## config.mk

```make
export PLATFORM = ihp-sg13g2
export DESIGN_NAME = fb_port_arbiter
export DESIGN_NICKNAME = d
export VERILOG_FILES = /design/src/rtl/fb_port_arbiter.sv
export SDC_FILE = /design/constraint.sdc
export NUM_CORES = 1
export LEC_CHECK = 0
export ABC_AREA = 1
export BUFFER_PORTS_ARGS = -buffer_cell sg13g2_buf_2
export CORE_ASPECT_RATIO = 0.6
export CORE_UTILIZATION = 25
export DETAILED_ROUTE_END_ITERATION = 10
export PLACE_DENSITY = 0.53
export SLEW_MARGIN = 30
export SYNTH_ARGS = -nofsm -noshare
export SYNTH_HDL_FRONTEND = slang
export SYNTH_SLANG_ARGS = --single-unit
```

## constraint.sdc

```tcl
create_clock -name i_clk -period 2.69 [get_ports i_clk]
set_input_delay 0 -clock i_clk [delete_from_list [all_inputs] [get_ports i_clk]]
set_output_delay 0 -clock i_clk [all_outputs]
set_load 0.02 [all_outputs]
```

## src/rtl/fb_port_arbiter.sv

```systemverilog
// Frame-buffer port arbiter: display fetch has absolute priority,
// camera writer and tracker reader share the remaining cycles round-robin.
module fb_port_arbiter #(
    parameter int H_RES  = 320,
    parameter int V_RES  = 240,
    parameter int ADDR_W = 17,
    parameter int DATA_W = 16
) (
    input  logic              i_clk,
    input  logic              i_rst_n,
    input  logic              i_disp_req,
    input  logic [8:0]        i_disp_x,
    input  logic [7:0]        i_disp_y,
    output logic [DATA_W-1:0] o_disp_data,
    output logic              o_disp_valid,
    input  logic              i_wr_valid,
    output logic              o_wr_ready,
    input  logic [ADDR_W-1:0] i_wr_addr,
    input  logic [DATA_W-1:0] i_wr_data,
    input  logic              i_rd_valid,
    output logic              o_rd_ready,
    input  logic [ADDR_W-1:0] i_rd_addr,
    output logic [DATA_W-1:0] o_rd_data,
    output logic              o_rd_data_valid,
    output logic              o_mem_en,
    output logic              o_mem_we,
    output logic [ADDR_W-1:0] o_mem_addr,
    output logic [DATA_W-1:0] o_mem_wdata,
    input  logic [DATA_W-1:0] i_mem_rdata
);

    typedef enum logic [1:0] {
        TAG_NONE = 2'd0,
        TAG_DISP = 2'd1,
        TAG_TRK  = 2'd2
    } tag_e;

    localparam logic [ADDR_W-1:0] NPIX = ADDR_W'(H_RES * V_RES);

    logic              r_wr_turn;
    logic              r_mem_en;
    logic              r_mem_we;
    logic [ADDR_W-1:0] r_mem_addr;
    logic [DATA_W-1:0] r_mem_wdata;
    tag_e              r_tag1;
    tag_e              r_tag2;
    logic              r_zero1;
    logic              r_zero2;
    logic [DATA_W-1:0] r_disp_data;
    logic              r_disp_valid;
    logic [DATA_W-1:0] r_rd_data;
    logic              r_rd_valid;

    logic              w_disp_gnt;
    logic              w_wr_gnt;
    logic              w_rd_gnt;
    logic              w_disp_ok;
    logic              w_wr_ok;
    logic              w_rd_ok;
    logic [ADDR_W-1:0] w_disp_addr;
    logic              w_issue;
    logic              w_issue_we;
    logic [ADDR_W-1:0] w_issue_addr;
    tag_e              w_tag;
    logic              w_zero;
    logic [DATA_W-1:0] w_ret;

    // y*320 + x as shift-add: (y<<8) + (y<<6) + x
    assign w_disp_addr = (ADDR_W'(i_disp_y) << 8)
                       + (ADDR_W'(i_disp_y) << 6)
                       + ADDR_W'(i_disp_x);

    assign w_disp_ok = (i_disp_x < 9'(H_RES)) && (i_disp_y < 8'(V_RES));
    assign w_wr_ok   = i_wr_addr < NPIX;
    assign w_rd_ok   = i_rd_addr < NPIX;

    assign w_disp_gnt = i_rst_n && i_disp_req;

    always_comb begin
        w_wr_gnt = 1'b0;
        w_rd_gnt = 1'b0;
        if (i_rst_n && !i_disp_req) begin
            if (i_wr_valid && (!i_rd_valid || r_wr_turn)) begin
                w_wr_gnt = 1'b1;
            end else if (i_rd_valid) begin
                w_rd_gnt = 1'b1;
            end
        end
    end

    assign o_wr_ready = w_wr_gnt;
    assign o_rd_ready = w_rd_gnt;

    always_comb begin
        w_issue      = 1'b0;
        w_issue_we   = 1'b0;
        w_issue_addr = i_rd_addr;
        w_tag        = TAG_NONE;
        w_zero       = 1'b0;
        unique case (1'b1)
            w_disp_gnt: begin
                w_issue      = w_disp_ok;
                w_issue_addr = w_disp_addr;
                w_tag        = TAG_DISP;
                w_zero       = !w_disp_ok;
            end
            w_wr_gnt: begin
                w_issue      = w_wr_ok;
                w_issue_we   = w_wr_ok;
                w_issue_addr = i_wr_addr;
            end
            w_rd_gnt: begin
                w_issue = w_rd_ok;
                w_tag   = TAG_TRK;
                w_zero  = !w_rd_ok;
            end
            default: ;
        endcase
    end

    // Out-of-range reads still return, but as zero
    assign w_ret = r_zero2 ? '0 : i_mem_rdata;

    always_ff @(posedge i_clk) begin
        if (!i_rst_n) begin
            r_wr_turn    <= 1'b1;
            r_mem_en     <= 1'b0;
            r_mem_we     <= 1'b0;
            r_mem_addr   <= '0;
            r_mem_wdata  <= '0;
            r_tag1       <= TAG_NONE;
            r_tag2       <= TAG_NONE;
            r_zero1      <= 1'b0;
            r_zero2      <= 1'b0;
            r_disp_data  <= '0;
            r_disp_valid <= 1'b0;
            r_rd_data    <= '0;
            r_rd_valid   <= 1'b0;
        end else begin
            r_mem_en <= w_issue;
            r_mem_we <= w_issue_we;
            if (w_issue) begin
                r_mem_addr <= w_issue_addr;
            end
            if (w_issue_we) begin
                r_mem_wdata <= i_wr_data;
            end
            if (w_wr_gnt) begin
                r_wr_turn <= 1'b0;
            end else if (w_rd_gnt) begin
                r_wr_turn <= 1'b1;
            end
            r_tag1       <= w_tag;
            r_zero1      <= w_zero;
            r_tag2       <= r_tag1;
            r_zero2      <= r_zero1;
            r_disp_valid <= (r_tag2 == TAG_DISP);
            r_rd_valid   <= (r_tag2 == TAG_TRK);
            if (r_tag2 == TAG_DISP) begin
                r_disp_data <= w_ret;
            end
            if (r_tag2 == TAG_TRK) begin
                r_rd_data <= w_ret;
            end
        end
    end

    assign o_mem_en        = r_mem_en;
    assign o_mem_we        = r_mem_we;
    assign o_mem_addr      = r_mem_addr;
    assign o_mem_wdata     = r_mem_wdata;
    assign o_disp_data     = r_disp_data;
    assign o_disp_valid    = r_disp_valid;
    assign o_rd_data       = r_rd_data;
    assign o_rd_data_valid = r_rd_valid;

endmodule
```

==> impl_metrics.py, run 1 <==
metrics = {
    "final_layout": {
        "final_common_cell": "buf_2",
        "final_area_mm2": 0.0108,
        "final_cell_mix": "buf_2, a21oi_1, dfrbpq_1, tiehi, o21ai_1",
        "syn2layout_area_growth_pct": 55.3,
        "final_nets": 863,
        "drive_gt1_share_pct": 24.6,
        "antenna_cells": 0,
    },
    "pwr": {
        "p_seq_share_pct": 49.6,
        "p_per_area_mw_per_mm2": 302,
        "power_frac_comb_pct": 11.2,
        "pwr-share-clk_pct": 39.2,
        "leakage_nw": 1070,
        "p_int_w": 0.00266,
        "ir_worst_vdd_v": 0.00195,
        "netSwitchingFraction_pct": 18.3,
        "power_switching_w": 0.000596,
    },
    "worst_setup_path": {
        "r2r_slack_ns": 0.90,
        "path_max_fanout": 8,
        "r2r_end": "o_mem_addr[12]$_SDFFE_PN0P_",
        "critPathLaunchType": "primary input",
        "cp-end-kind": "flop",
        "critPathRequiredTime_ns": 2.86,
        "critPathKind": "primary input to flop",
        "arrival_ns": 2.10,
        "ff2ff_path_depth": 10,
        "timing.rr.start": "r_wr_turn$_SDFFE_PN1P_",
    },
    "die": {
        "ios": 159,
        "die_area_mm2": 0.0410,
        "num_rows": 33,
        "core-area_mm2": 0.0268,
        "dieHeight_um": 164,
        "die_w_um": 250,
        "start_util_pct": 25.9,
        "tapCellCount": 0,
    },
    "worst_hold_path": {
        "holdCritPathClass": "primary input to flop",
        "hold_path_startpoint": "i_wr_addr[0]",
        "min_to": "o_mem_addr[0]$_SDFFE_PN0P_",
        "hold_path_depth": 5,
    },
    "clocking": {
        "cts_resized": 0,
        "cts_inserted_buffers": 17,
        "clock-sinks": 76,
        "clk_pin_slew_ns": 0.03,
        "cts_max_level": 4,
        "post-cts-setup-buffers": 0,
        "cts_buffer_depth": 2,
        "root_buffer": "buf_8",
        "insertion_delay_ns": 0.29,
        "cts_tree": "built",
    },
    "drt": {
        "firstDrtPassIters": 4,
        "first_iter_violations": 168,
        "num_vias": 3934,
        "remaining_drc_errors": 0,
        "vias_per_cell": 5.06,
        "detail_route.wl_per_cell_um": 24.5,
        "drt-total-wl_mm": 19.0,
        "ant_nets": 0,
    },
    "timing": {
        "max_slew_margin_pct": 90.5,
        "timing_worst_slew_pin_value_ns": 0.238,
        "maxSlewViolCount": 0,
        "clock_skew_ns": 0.0110,
        "hold_viol": 0,
        "rsz0062_at_grt": "false",
        "min_period_ns": 1.93,
        "finalSetupViolCount": 0,
        "tns_ns": 0,
        "fin_crit_sh_pct": 71.8,
        "fmax_mhz": 518,
        "whs_ns": 0.0286,
        "fanout_violations": 1,
    },
    "synthesis": {
        "synth_top_area_share_pct": 53.6,
        "netlist_area_mm2": 0.00694,
        "syn_inst": 445,
        "synth_cell_types": 26,
        "syn_area_per_cell_um2": 15.6,
        "ys_ff_latch": 76,
        "yosys_warnings": 1,
        "synth_top_area_cell": "dfrbpq_1",
        "synth_ff_type": "dfrbpq_1",
        "synth_seq_area_share_pct": 53.6,
        "synthTopCellsByArea": "dfrbpq_1, a21oi_1, o21ai_1",
    },
    "global_route": {
        "grt_pass1_vias": 4212,
        "antenna_found_initial": 0,
        "grt_use_total_pct": 6.19,
        "grt_max_degree": 17,
        "grt_pass1_wl_mm": 28.6,
        "gr-total-overflow": 0,
    },
    "run_status": {
        "violations": "max-fanout violations",
        "outcome": "finished, violations left",
    },
    "job": {
        "drv_cap": 0,
    },
    "placed_design": {
        "numPortBuffers": 158,
        "hpwl_mm": 15.4,
        "gp_congestion": 0.553,
        "placed_area_mm2": 0.00896,
    },
}
[worst max path at each step]
stage	end	cells after the start	from	slack [ns]
after detailed placement	o_mem_addr[3]$_SDFFE_PN0P_	14	i_rst_n	1.20
after floorplan	o_mem_addr[13]$_SDFFE_PN0P_	10	r_wr_turn$_SDFFE_PN1P_	1.57
after global placement	o_mem_addr[13]$_SDFFE_PN0P_	11	i_rst_n	1.30
after global routing	o_mem_addr[11]$_SDFFE_PN0P_	11	i_rst_n	0.58
after CTS	o_mem_addr[11]$_SDFFE_PN0P_	13	i_rst_n	0.81
final	o_mem_addr[12]$_SDFFE_PN0P_	13	i_rst_n	0.76
[per-layer routing]
layer | routed length [um] | global-route usage (%) | part of all wire (%)
Metal3 | 9080 | 10.9 | 48
Metal4 | 181 | 0 | 0.95
Metal2 | 9770 | 14.2 | 51
Metal5 | 6 | 0 | 0.032
[synthesized netlist by cell type, types with 3 or more instances]
library cell / number
buf_1: 16
nand2_2: 8
xnor2_1: 9
a21oi_1: 78
inv_1: 55
o21ai_1: 71
nor2b_1: 11
xor2_1: 4
nand3_1: 8
buf_8: 3
dfrbpq_1: 76
nand2_1: 51
a221oi_1: 12
a22oi_1: 6
nor3_1: 3
nor2_1: 21
[what timing repair did]
action	CTS	global route
hold buffers	64	0
endpoints found under the setup margin	0	0
endpoints found under the hold margin	70	0
[cell families (layout without fill, tap and decap cells)]
kind of cell / after synthesis / count (layout) / synth area share (%)
xor gates and xnor gates: 13 / 13 / 2.72
AOI/OAI and AO/OA: 169 / 169 / 23.3
and+or+nand+nor: 105 / 105 / 12.1
DFF: 76 / 76 / 53.6
buffers and inverters: 81 / 338 / 8.13
other: 1 / 76 / 0.105
[registers in the layout, indices dropped and copies added, names as in the netlist, 2 cells and up]
name,flops
o_rd_data,16
r_tag2,2
r_tag1,2
o_mem_wdata,16
o_disp_data,16
o_mem_addr,17
[power by group through the flow]
stage	Sequential (W)	Combinational, W	Clock [W]
5_1_grt	0.00162	0.000404	0.00136
3_5_place_dp	0.00163	0.000301	0
3_3_place_gp	0.00163	0.000300	0
2_1_floorplan	0.00165	0.000142	0
6_report	0.00162	0.000365	0.00128
4_1_cts	0.00162	0.000365	0.00131
[critical path, cell delays in order]
cell	delay, ns
dlygate4sd3_1	0.36
buf_2	0.12
buf_1	0.16
inv_2	0.05
nor2_1	0.09
nand2_1	0.15
inv_4	0.05
buf_1	0.20
nor2_2	0.11
buf_1	0.17
a221oi_1	0.17
dlygate4sd3_1	0.41
a21oi_1	0.06
[through the flow]
| step | total power (W) | setup slack [ns] | std cells | utilization, % |
|---|---|---|---|---|
| floorplan | 0.00179 | 1.57 | 520 | - |
| global placement | 0.00193 | 1.30 | 692 | 33.5 |
| detailed placement | 0.00193 | 1.20 | 692 | 33.5 |
| CTS | 0.00330 | 0.805 | 777 | 40.3 |
| global route | 0.00338 | 0.584 | 777 | 40.3 |
| finish | 0.00326 | 0.759 | 777 | 40.3 |
[area by class of cell]
type | instances | area [um^2]
multi-input combinational | 287 | 2650
timing repair buffer | 257 | 2730
inverter | 60 | 354
tie | 76 | 552
clock inverter | 4 | 21.8
sequential | 76 | 3720
fill | 1688 | 16000
clock buffer | 17 | 749
Power figures use the tool's default switching activity.
==> run 2: changes to the inputs <==
Clock period 2.69 ns to 1.86 ns, I/O delays scaled along.
==> impl_metrics.py, run 2 (synthesis results as in run 1) <==
metrics = {
    "die": {
        "ios": 159,
        "die_w_um": 250,
        "dieHeight_um": 164,
        "tapCellCount": 0,
        "start_util_pct": 25.9,
        "num_rows": 33,
        "die_area_mm2": 0.0410,
        "core-area_mm2": 0.0268,
    },
    "drt": {
        "dr_wl_metal4_um": 163,
        "detail_route.wl_per_cell_um": 25.1,
        "drt-total-wl_mm": 19.4,
        "vias_per_cell": 5.08,
        "top_layer_used": "Metal4",
        "firstDrtPassIters": 4,
        "wl_metal2_mm": 9.76,
        "wl_metal3_mm": 9.45,
        "remaining_drc_errors": 0,
        "ant_nets": 0,
        "num_vias": 3924,
        "first_iter_violations": 176,
    },
    "global_route": {
        "grt_use_total_pct": 6.44,
        "grt_pass1_wl_mm": 29.8,
        "grt_pass1_vias": 4292,
        "grt_max_degree": 17,
        "gr-total-overflow": 0,
        "antenna_found_initial": 0,
    },
    "worst_setup_path": {
        "critPathKind": "flop to flop",
        "ff2ff_path_depth": 11,
        "path_max_fanout": 8,
        "r2r_end": "o_mem_addr[8]$_SDFFE_PN0P_",
        "timing.rr.start": "r_wr_turn$_SDFFE_PN1P_",
        "critPathLaunchType": "flop",
        "critPathRequiredTime_ns": 2.03,
        "slowest_stage": "dlygate4sd3_1",
        "cp-end-kind": "flop",
        "arrival_ns": 1.81,
        "max_stage_delay_ns": 0.40,
        "r2r_slack_ns": 0.22,
        "cp-startpoint": "r_wr_turn$_SDFFE_PN1P_",
        "crit_chain": "nor2b_1, nor2b_1, nand2_1, inv_4, nand2_2, nand2_2, inv_8, buf_1, a221oi_1, dlygate4sd3_1, a21oi_1",
        "crit_path_end": "o_mem_addr[8]$_SDFFE_PN0P_",
    },
    "final_layout": {
        "final_nets": 859,
        "antenna_cells": 0,
        "syn2layout_area_growth_pct": 54.3,
        "nFillCells": 1697,
        "final_common_cell": "buf_2",
        "drive_gt1_share_pct": 24.7,
        "finalNonFillerCells": 773,
        "final_cell_mix": "buf_2, a21oi_1, dfrbpq_1, tiehi, o21ai_1",
        "largest_reg_flops": 17,
    },
    "job": {
        "drv_cap": 0,
    },
    "pwr": {
        "leakage_nw": 1070,
        "p_per_area_mw_per_mm2": 439,
        "finalPower_w": 0.00471,
        "ir_worst_vdd_v": 0.00457,
    },
    "timing": {
        "timing_worst_slew_pin_value_ns": 0.348,
        "maxSlewViolCount": 0,
        "fmax_mhz": 608,
        "finalSetupViolCount": 0,
        "rsz0062_at_grt": "false",
        "tns_ns": 0,
        "clock_skew_ns": 0.0103,
        "fanout_violations": 1,
        "fin_crit_sh_pct": 88.4,
        "hold_viol": 0,
        "max_slew_margin_pct": 86.1,
        "worst_slack_ns": 0.216,
        "min_period_ns": 1.64,
    },
    "worst_hold_path": {
        "holdCritPathClass": "primary input to flop",
    },
    "placed_design": {
        "pre_cts_ws_ns": 0.412,
        "hpwl_mm": 15.7,
        "numPortBuffers": 158,
        "gp_congestion": 0.548,
        "placedCellCount": 692,
    },
    "clocking": {
        "cts_max_level": 4,
        "clk_pin_slew_ns": 0.03,
        "cts_inserted_buffers": 17,
        "cts_buffer_depth": 2,
        "cts_tree": "built",
        "clock-sinks": 76,
        "cts_resized": 0,
        "root_buffer": "buf_8",
        "insertion_delay_ns": 0.29,
    },
    "run_status": {
        "violations": "max-fanout violations",
        "outcome": "finished, violations left",
    },
}
==> run 2: per-stage QoR <==
stage / hold slack, ns / utilization (%) / instance area, um^2
after floorplan: 0.103 / - / 7490
after global placement: 0.192 / 33.5 / 8960
after detailed placement: 0.195 / 33.5 / 8960
after CTS: 0.00673 / 40.0 / 10700
after global routing: 0.0264 / 40.0 / 10700
final: 0.0230 / 40.0 / 10700
==> run 2: area by class of cell <==
class                           instances  area (um^2)  area share (%)
Clock buffer                           17          749            6.99
Tie cell                               76          552            5.15
Clock inverter                          4         21.8           0.203
Sequential cell                        76         3720            34.8
Multi-Input combinational cell        287         2650            24.7
Timing Repair Buffer                  253         2670            24.9
Inverter                               60          354            3.30
==> run 2: report_power, final <==
part	switching, W	internal (W)
clock network	0.000555	0.00129
logic	0.000283	0.000238
registers	0.0000282	0.00231
total	0.000867	0.00384
==> run 2: layer usage <==
layer	track usage (%)	vias to the layer above
Metal5	0	-
Metal4	0	0
Metal3	11.4	38
Metal2	14.6	1760
Metal1	-	2126
==> run 2: timing repair <==
item | in CTS | in global routing
hold buffers | 60 | 0
endpoints found under the setup margin | 0 | 0
setup buffers | 0 | 0
endpoints found under the hold margin | 66 | 0
==> run 2: how the worst min path moves through the flow <==
stage | start | to | cells after the start
4_1_cts | i_rd_addr[7] | o_mem_addr[7]$_SDFFE_PN0P_ | 3
5_1_grt | i_wr_addr[0] | o_mem_addr[0]$_SDFFE_PN0P_ | 5
2_1_floorplan | i_rd_addr[16] | r_zero1$_SDFF_PN0_ | 2
3_3_place_gp | i_mem_rdata[3] | o_disp_data[3]$_SDFFE_PN0P_ | 3
3_5_place_dp | i_mem_rdata[0] | o_disp_data[0]$_SDFFE_PN0P_ | 3
6_report | i_rd_addr[6] | o_mem_addr[6]$_SDFFE_PN0P_ | 3
==> run 2: worst max-delay path: cells and delay by family (launching register included) <==
family                 cells  cell delay, ns
AO/OA/AOI/OAI              2            0.15
buffers and inverters      4            0.64
flip-flops                 1            0.18
AND/OR/NAND/NOR            5            0.56
==> run 3: changes to the inputs <==
Clock period 1.86 ns to 1.69 ns, I/O delays scaled along.
==> impl_metrics.py, run 3 (synthesis results as in run 1) <==
metrics = {
    "clocking": {
        "root_buffer": "buf_8",
        "clk_pin_slew_ns": 0.03,
        "clock-sinks": 76,
        "cts_tree": "built",
        "cts_inserted_buffers": 17,
        "insertion_delay_ns": 0.30,
        "cts_buffer_depth": 2,
        "cts_max_level": 4,
    },
    "die": {
        "start_util_pct": 25.9,
        "ios": 159,
        "dieHeight_um": 164,
        "die_area_mm2": 0.0410,
        "tapCellCount": 0,
        "die_w_um": 250,
        "num_rows": 33,
        "core-area_mm2": 0.0268,
    },
    "pwr": {
        "power_switching_w": 0.000964,
        "p_int_w": 0.00423,
        "p_seq_share_pct": 49.5,
        "ir_worst_vdd_v": 0.00460,
        "power_frac_comb_pct": 11.3,
        "leakage_nw": 1070,
        "netSwitchingFraction_pct": 18.6,
        "finalPower_w": 0.00520,
        "pwr-share-clk_pct": 39.3,
        "p_per_area_mw_per_mm2": 482,
    },
    "timing": {
        "fmax_mhz": 652,
        "max_slew_margin_pct": 87.1,
        "tns_ns": 0,
        "maxSlewViolCount": 0,
        "rsz0062_at_grt": "false",
        "clock_skew_ns": 0.0132,
        "finalSetupViolCount": 0,
        "min_period_ns": 1.53,
        "fanout_violations": 1,
        "worst_slack_ns": 0.156,
        "hold_viol": 0,
        "fin_crit_sh_pct": 90.8,
        "timing_worst_slew_pin_value_ns": 0.322,
    },
    "final_layout": {
        "final_common_cell": "buf_2",
        "syn2layout_area_growth_pct": 55.5,
        "antenna_cells": 0,
        "final_nets": 864,
        "drive_gt1_share_pct": 24.8,
        "final_cell_mix": "buf_2, a21oi_1, dfrbpq_1, tiehi, o21ai_1",
        "largest_reg_flops": 17,
    },
    "placed_design": {
        "pre_cts_ws_ns": 0.285,
        "gp_congestion": 0.550,
        "hpwl_mm": 15.6,
        "numPortBuffers": 158,
    },
    "worst_setup_path": {
        "arrival_ns": 1.70,
        "critPathRequiredTime_ns": 1.85,
        "path_max_fanout": 8,
        "max_stage_delay_ns": 0.43,
        "critPathLaunchType": "flop",
        "slowest_stage": "dlygate4sd3_1",
        "cp-end-kind": "flop",
        "critPathKind": "flop to flop",
        "crit_path_frequent_cell": "nor2b_1",
        "crit_chain": "nor2b_1, nor2b_1, nand2_2, inv_4, nor2_2, buf_1, a221oi_1, dlygate4sd3_1, a21oi_1",
    },
    "drt": {
        "first_iter_violations": 165,
        "vias_per_cell": 5.11,
        "remaining_drc_errors": 0,
        "dr_wl_metal4_um": 647,
        "num_vias": 3974,
        "wl_metal2_mm": 9.53,
        "detail_route.wl_per_cell_um": 25.4,
        "drt-total-wl_mm": 19.7,
        "firstDrtPassIters": 4,
        "wl_metal3_mm": 9.57,
        "ant_nets": 0,
    },
    "global_route": {
        "gr-total-overflow": 0,
        "grt_pass1_vias": 4279,
        "grt_max_degree": 17,
        "antenna_found_initial": 0,
        "grt_pass1_wl_mm": 29.7,
        "grt_use_total_pct": 6.51,
    },
    "run_status": {
        "outcome": "finished, violations left",
        "violations": "max-fanout violations",
    },
    "worst_hold_path": {
        "holdCritPathClass": "primary input to flop",
    },
    "job": {
        "drv_cap": 0,
    },
}
## run 3: changes by cell type in the layout (fill, tap and decap cells not counted), sizes merged
cell and delta:
buf +1, dlygate4sd3 +4
## run 3: timing repair
item,CTS,global route
hold endpoints to repair,68,0
setup buffers,0,1
hold buffers,64,0
resized for setup,0,1
setup endpoints to repair,0,3
## run 3: final cells by class
class | instances | area (um^2)
inverters | 60 | 354
tie cells | 76 | 552
fillers | 1678 | 16000
flip-flops and latches | 76 | 3720
clock buffers | 17 | 749
clock inverters | 4 | 21.8
repair buffers | 258 | 2740
multi-input cells | 287 | 2650
## run 3: path summary, 6_finish.rpt
path	from	to	slack, ns	cells after the start
max	r_wr_turn$_SDFFE_PN1P_	o_mem_addr[6]$_SDFFE_PN0P_	0.16	9
min	i_rd_addr[9]	o_mem_addr[9]$_SDFFE_PN0P_	0.01	5
max reg2reg	r_wr_turn$_SDFFE_PN1P_	o_mem_addr[6]$_SDFFE_PN0P_	0.16	9
min reg2reg	r_zero1$_SDFF_PN0_	r_zero2$_SDFF_PN0_	0.26	2
## run 3: worst max-delay path: cells and delay by family (launching register included)
kind | cells | cell delay (ns)
simple gates | 4 | 0.36
buf+inv | 3 | 0.64
compound gates | 2 | 0.23
flops | 1 | 0.19
## run 3: through the flow
stage / cell area [um^2] / hold WS (ns) / instances / utilization (%)
6_report: 10800 / 0.0133 / 778 / 40.3
2_1_floorplan: 7490 / 0.103 / 520 / -
4_1_cts: 10800 / 0.000104 / 777 / 40.3
3_3_place_gp: 8960 / 0.193 / 692 / 33.5
3_5_place_dp: 8960 / 0.196 / 692 / 33.5
5_1_grt: 10800 / 0.0275 / 778 / 40.3
## run 3: power groups by stage
stage                     Combinational, W  Clock (W)  Sequential, W
after floorplan                   0.000226          0        0.00263
after global placement            0.000481          0        0.00259
after detailed placement          0.000483          0        0.00259
after CTS                         0.000581    0.00209        0.00257
after global routing              0.000646    0.00216        0.00258
final                             0.000585    0.00204        0.00257
## run 3: routing by layer
layer   part of all wire, %  up-vias  track usage (%)
Metal5               0.0051        -                0
Metal4                  3.3        2            0.510
Metal3                   48       77             11.5
Metal2                   48     1754             14.4
Metal1                    -     2141                -
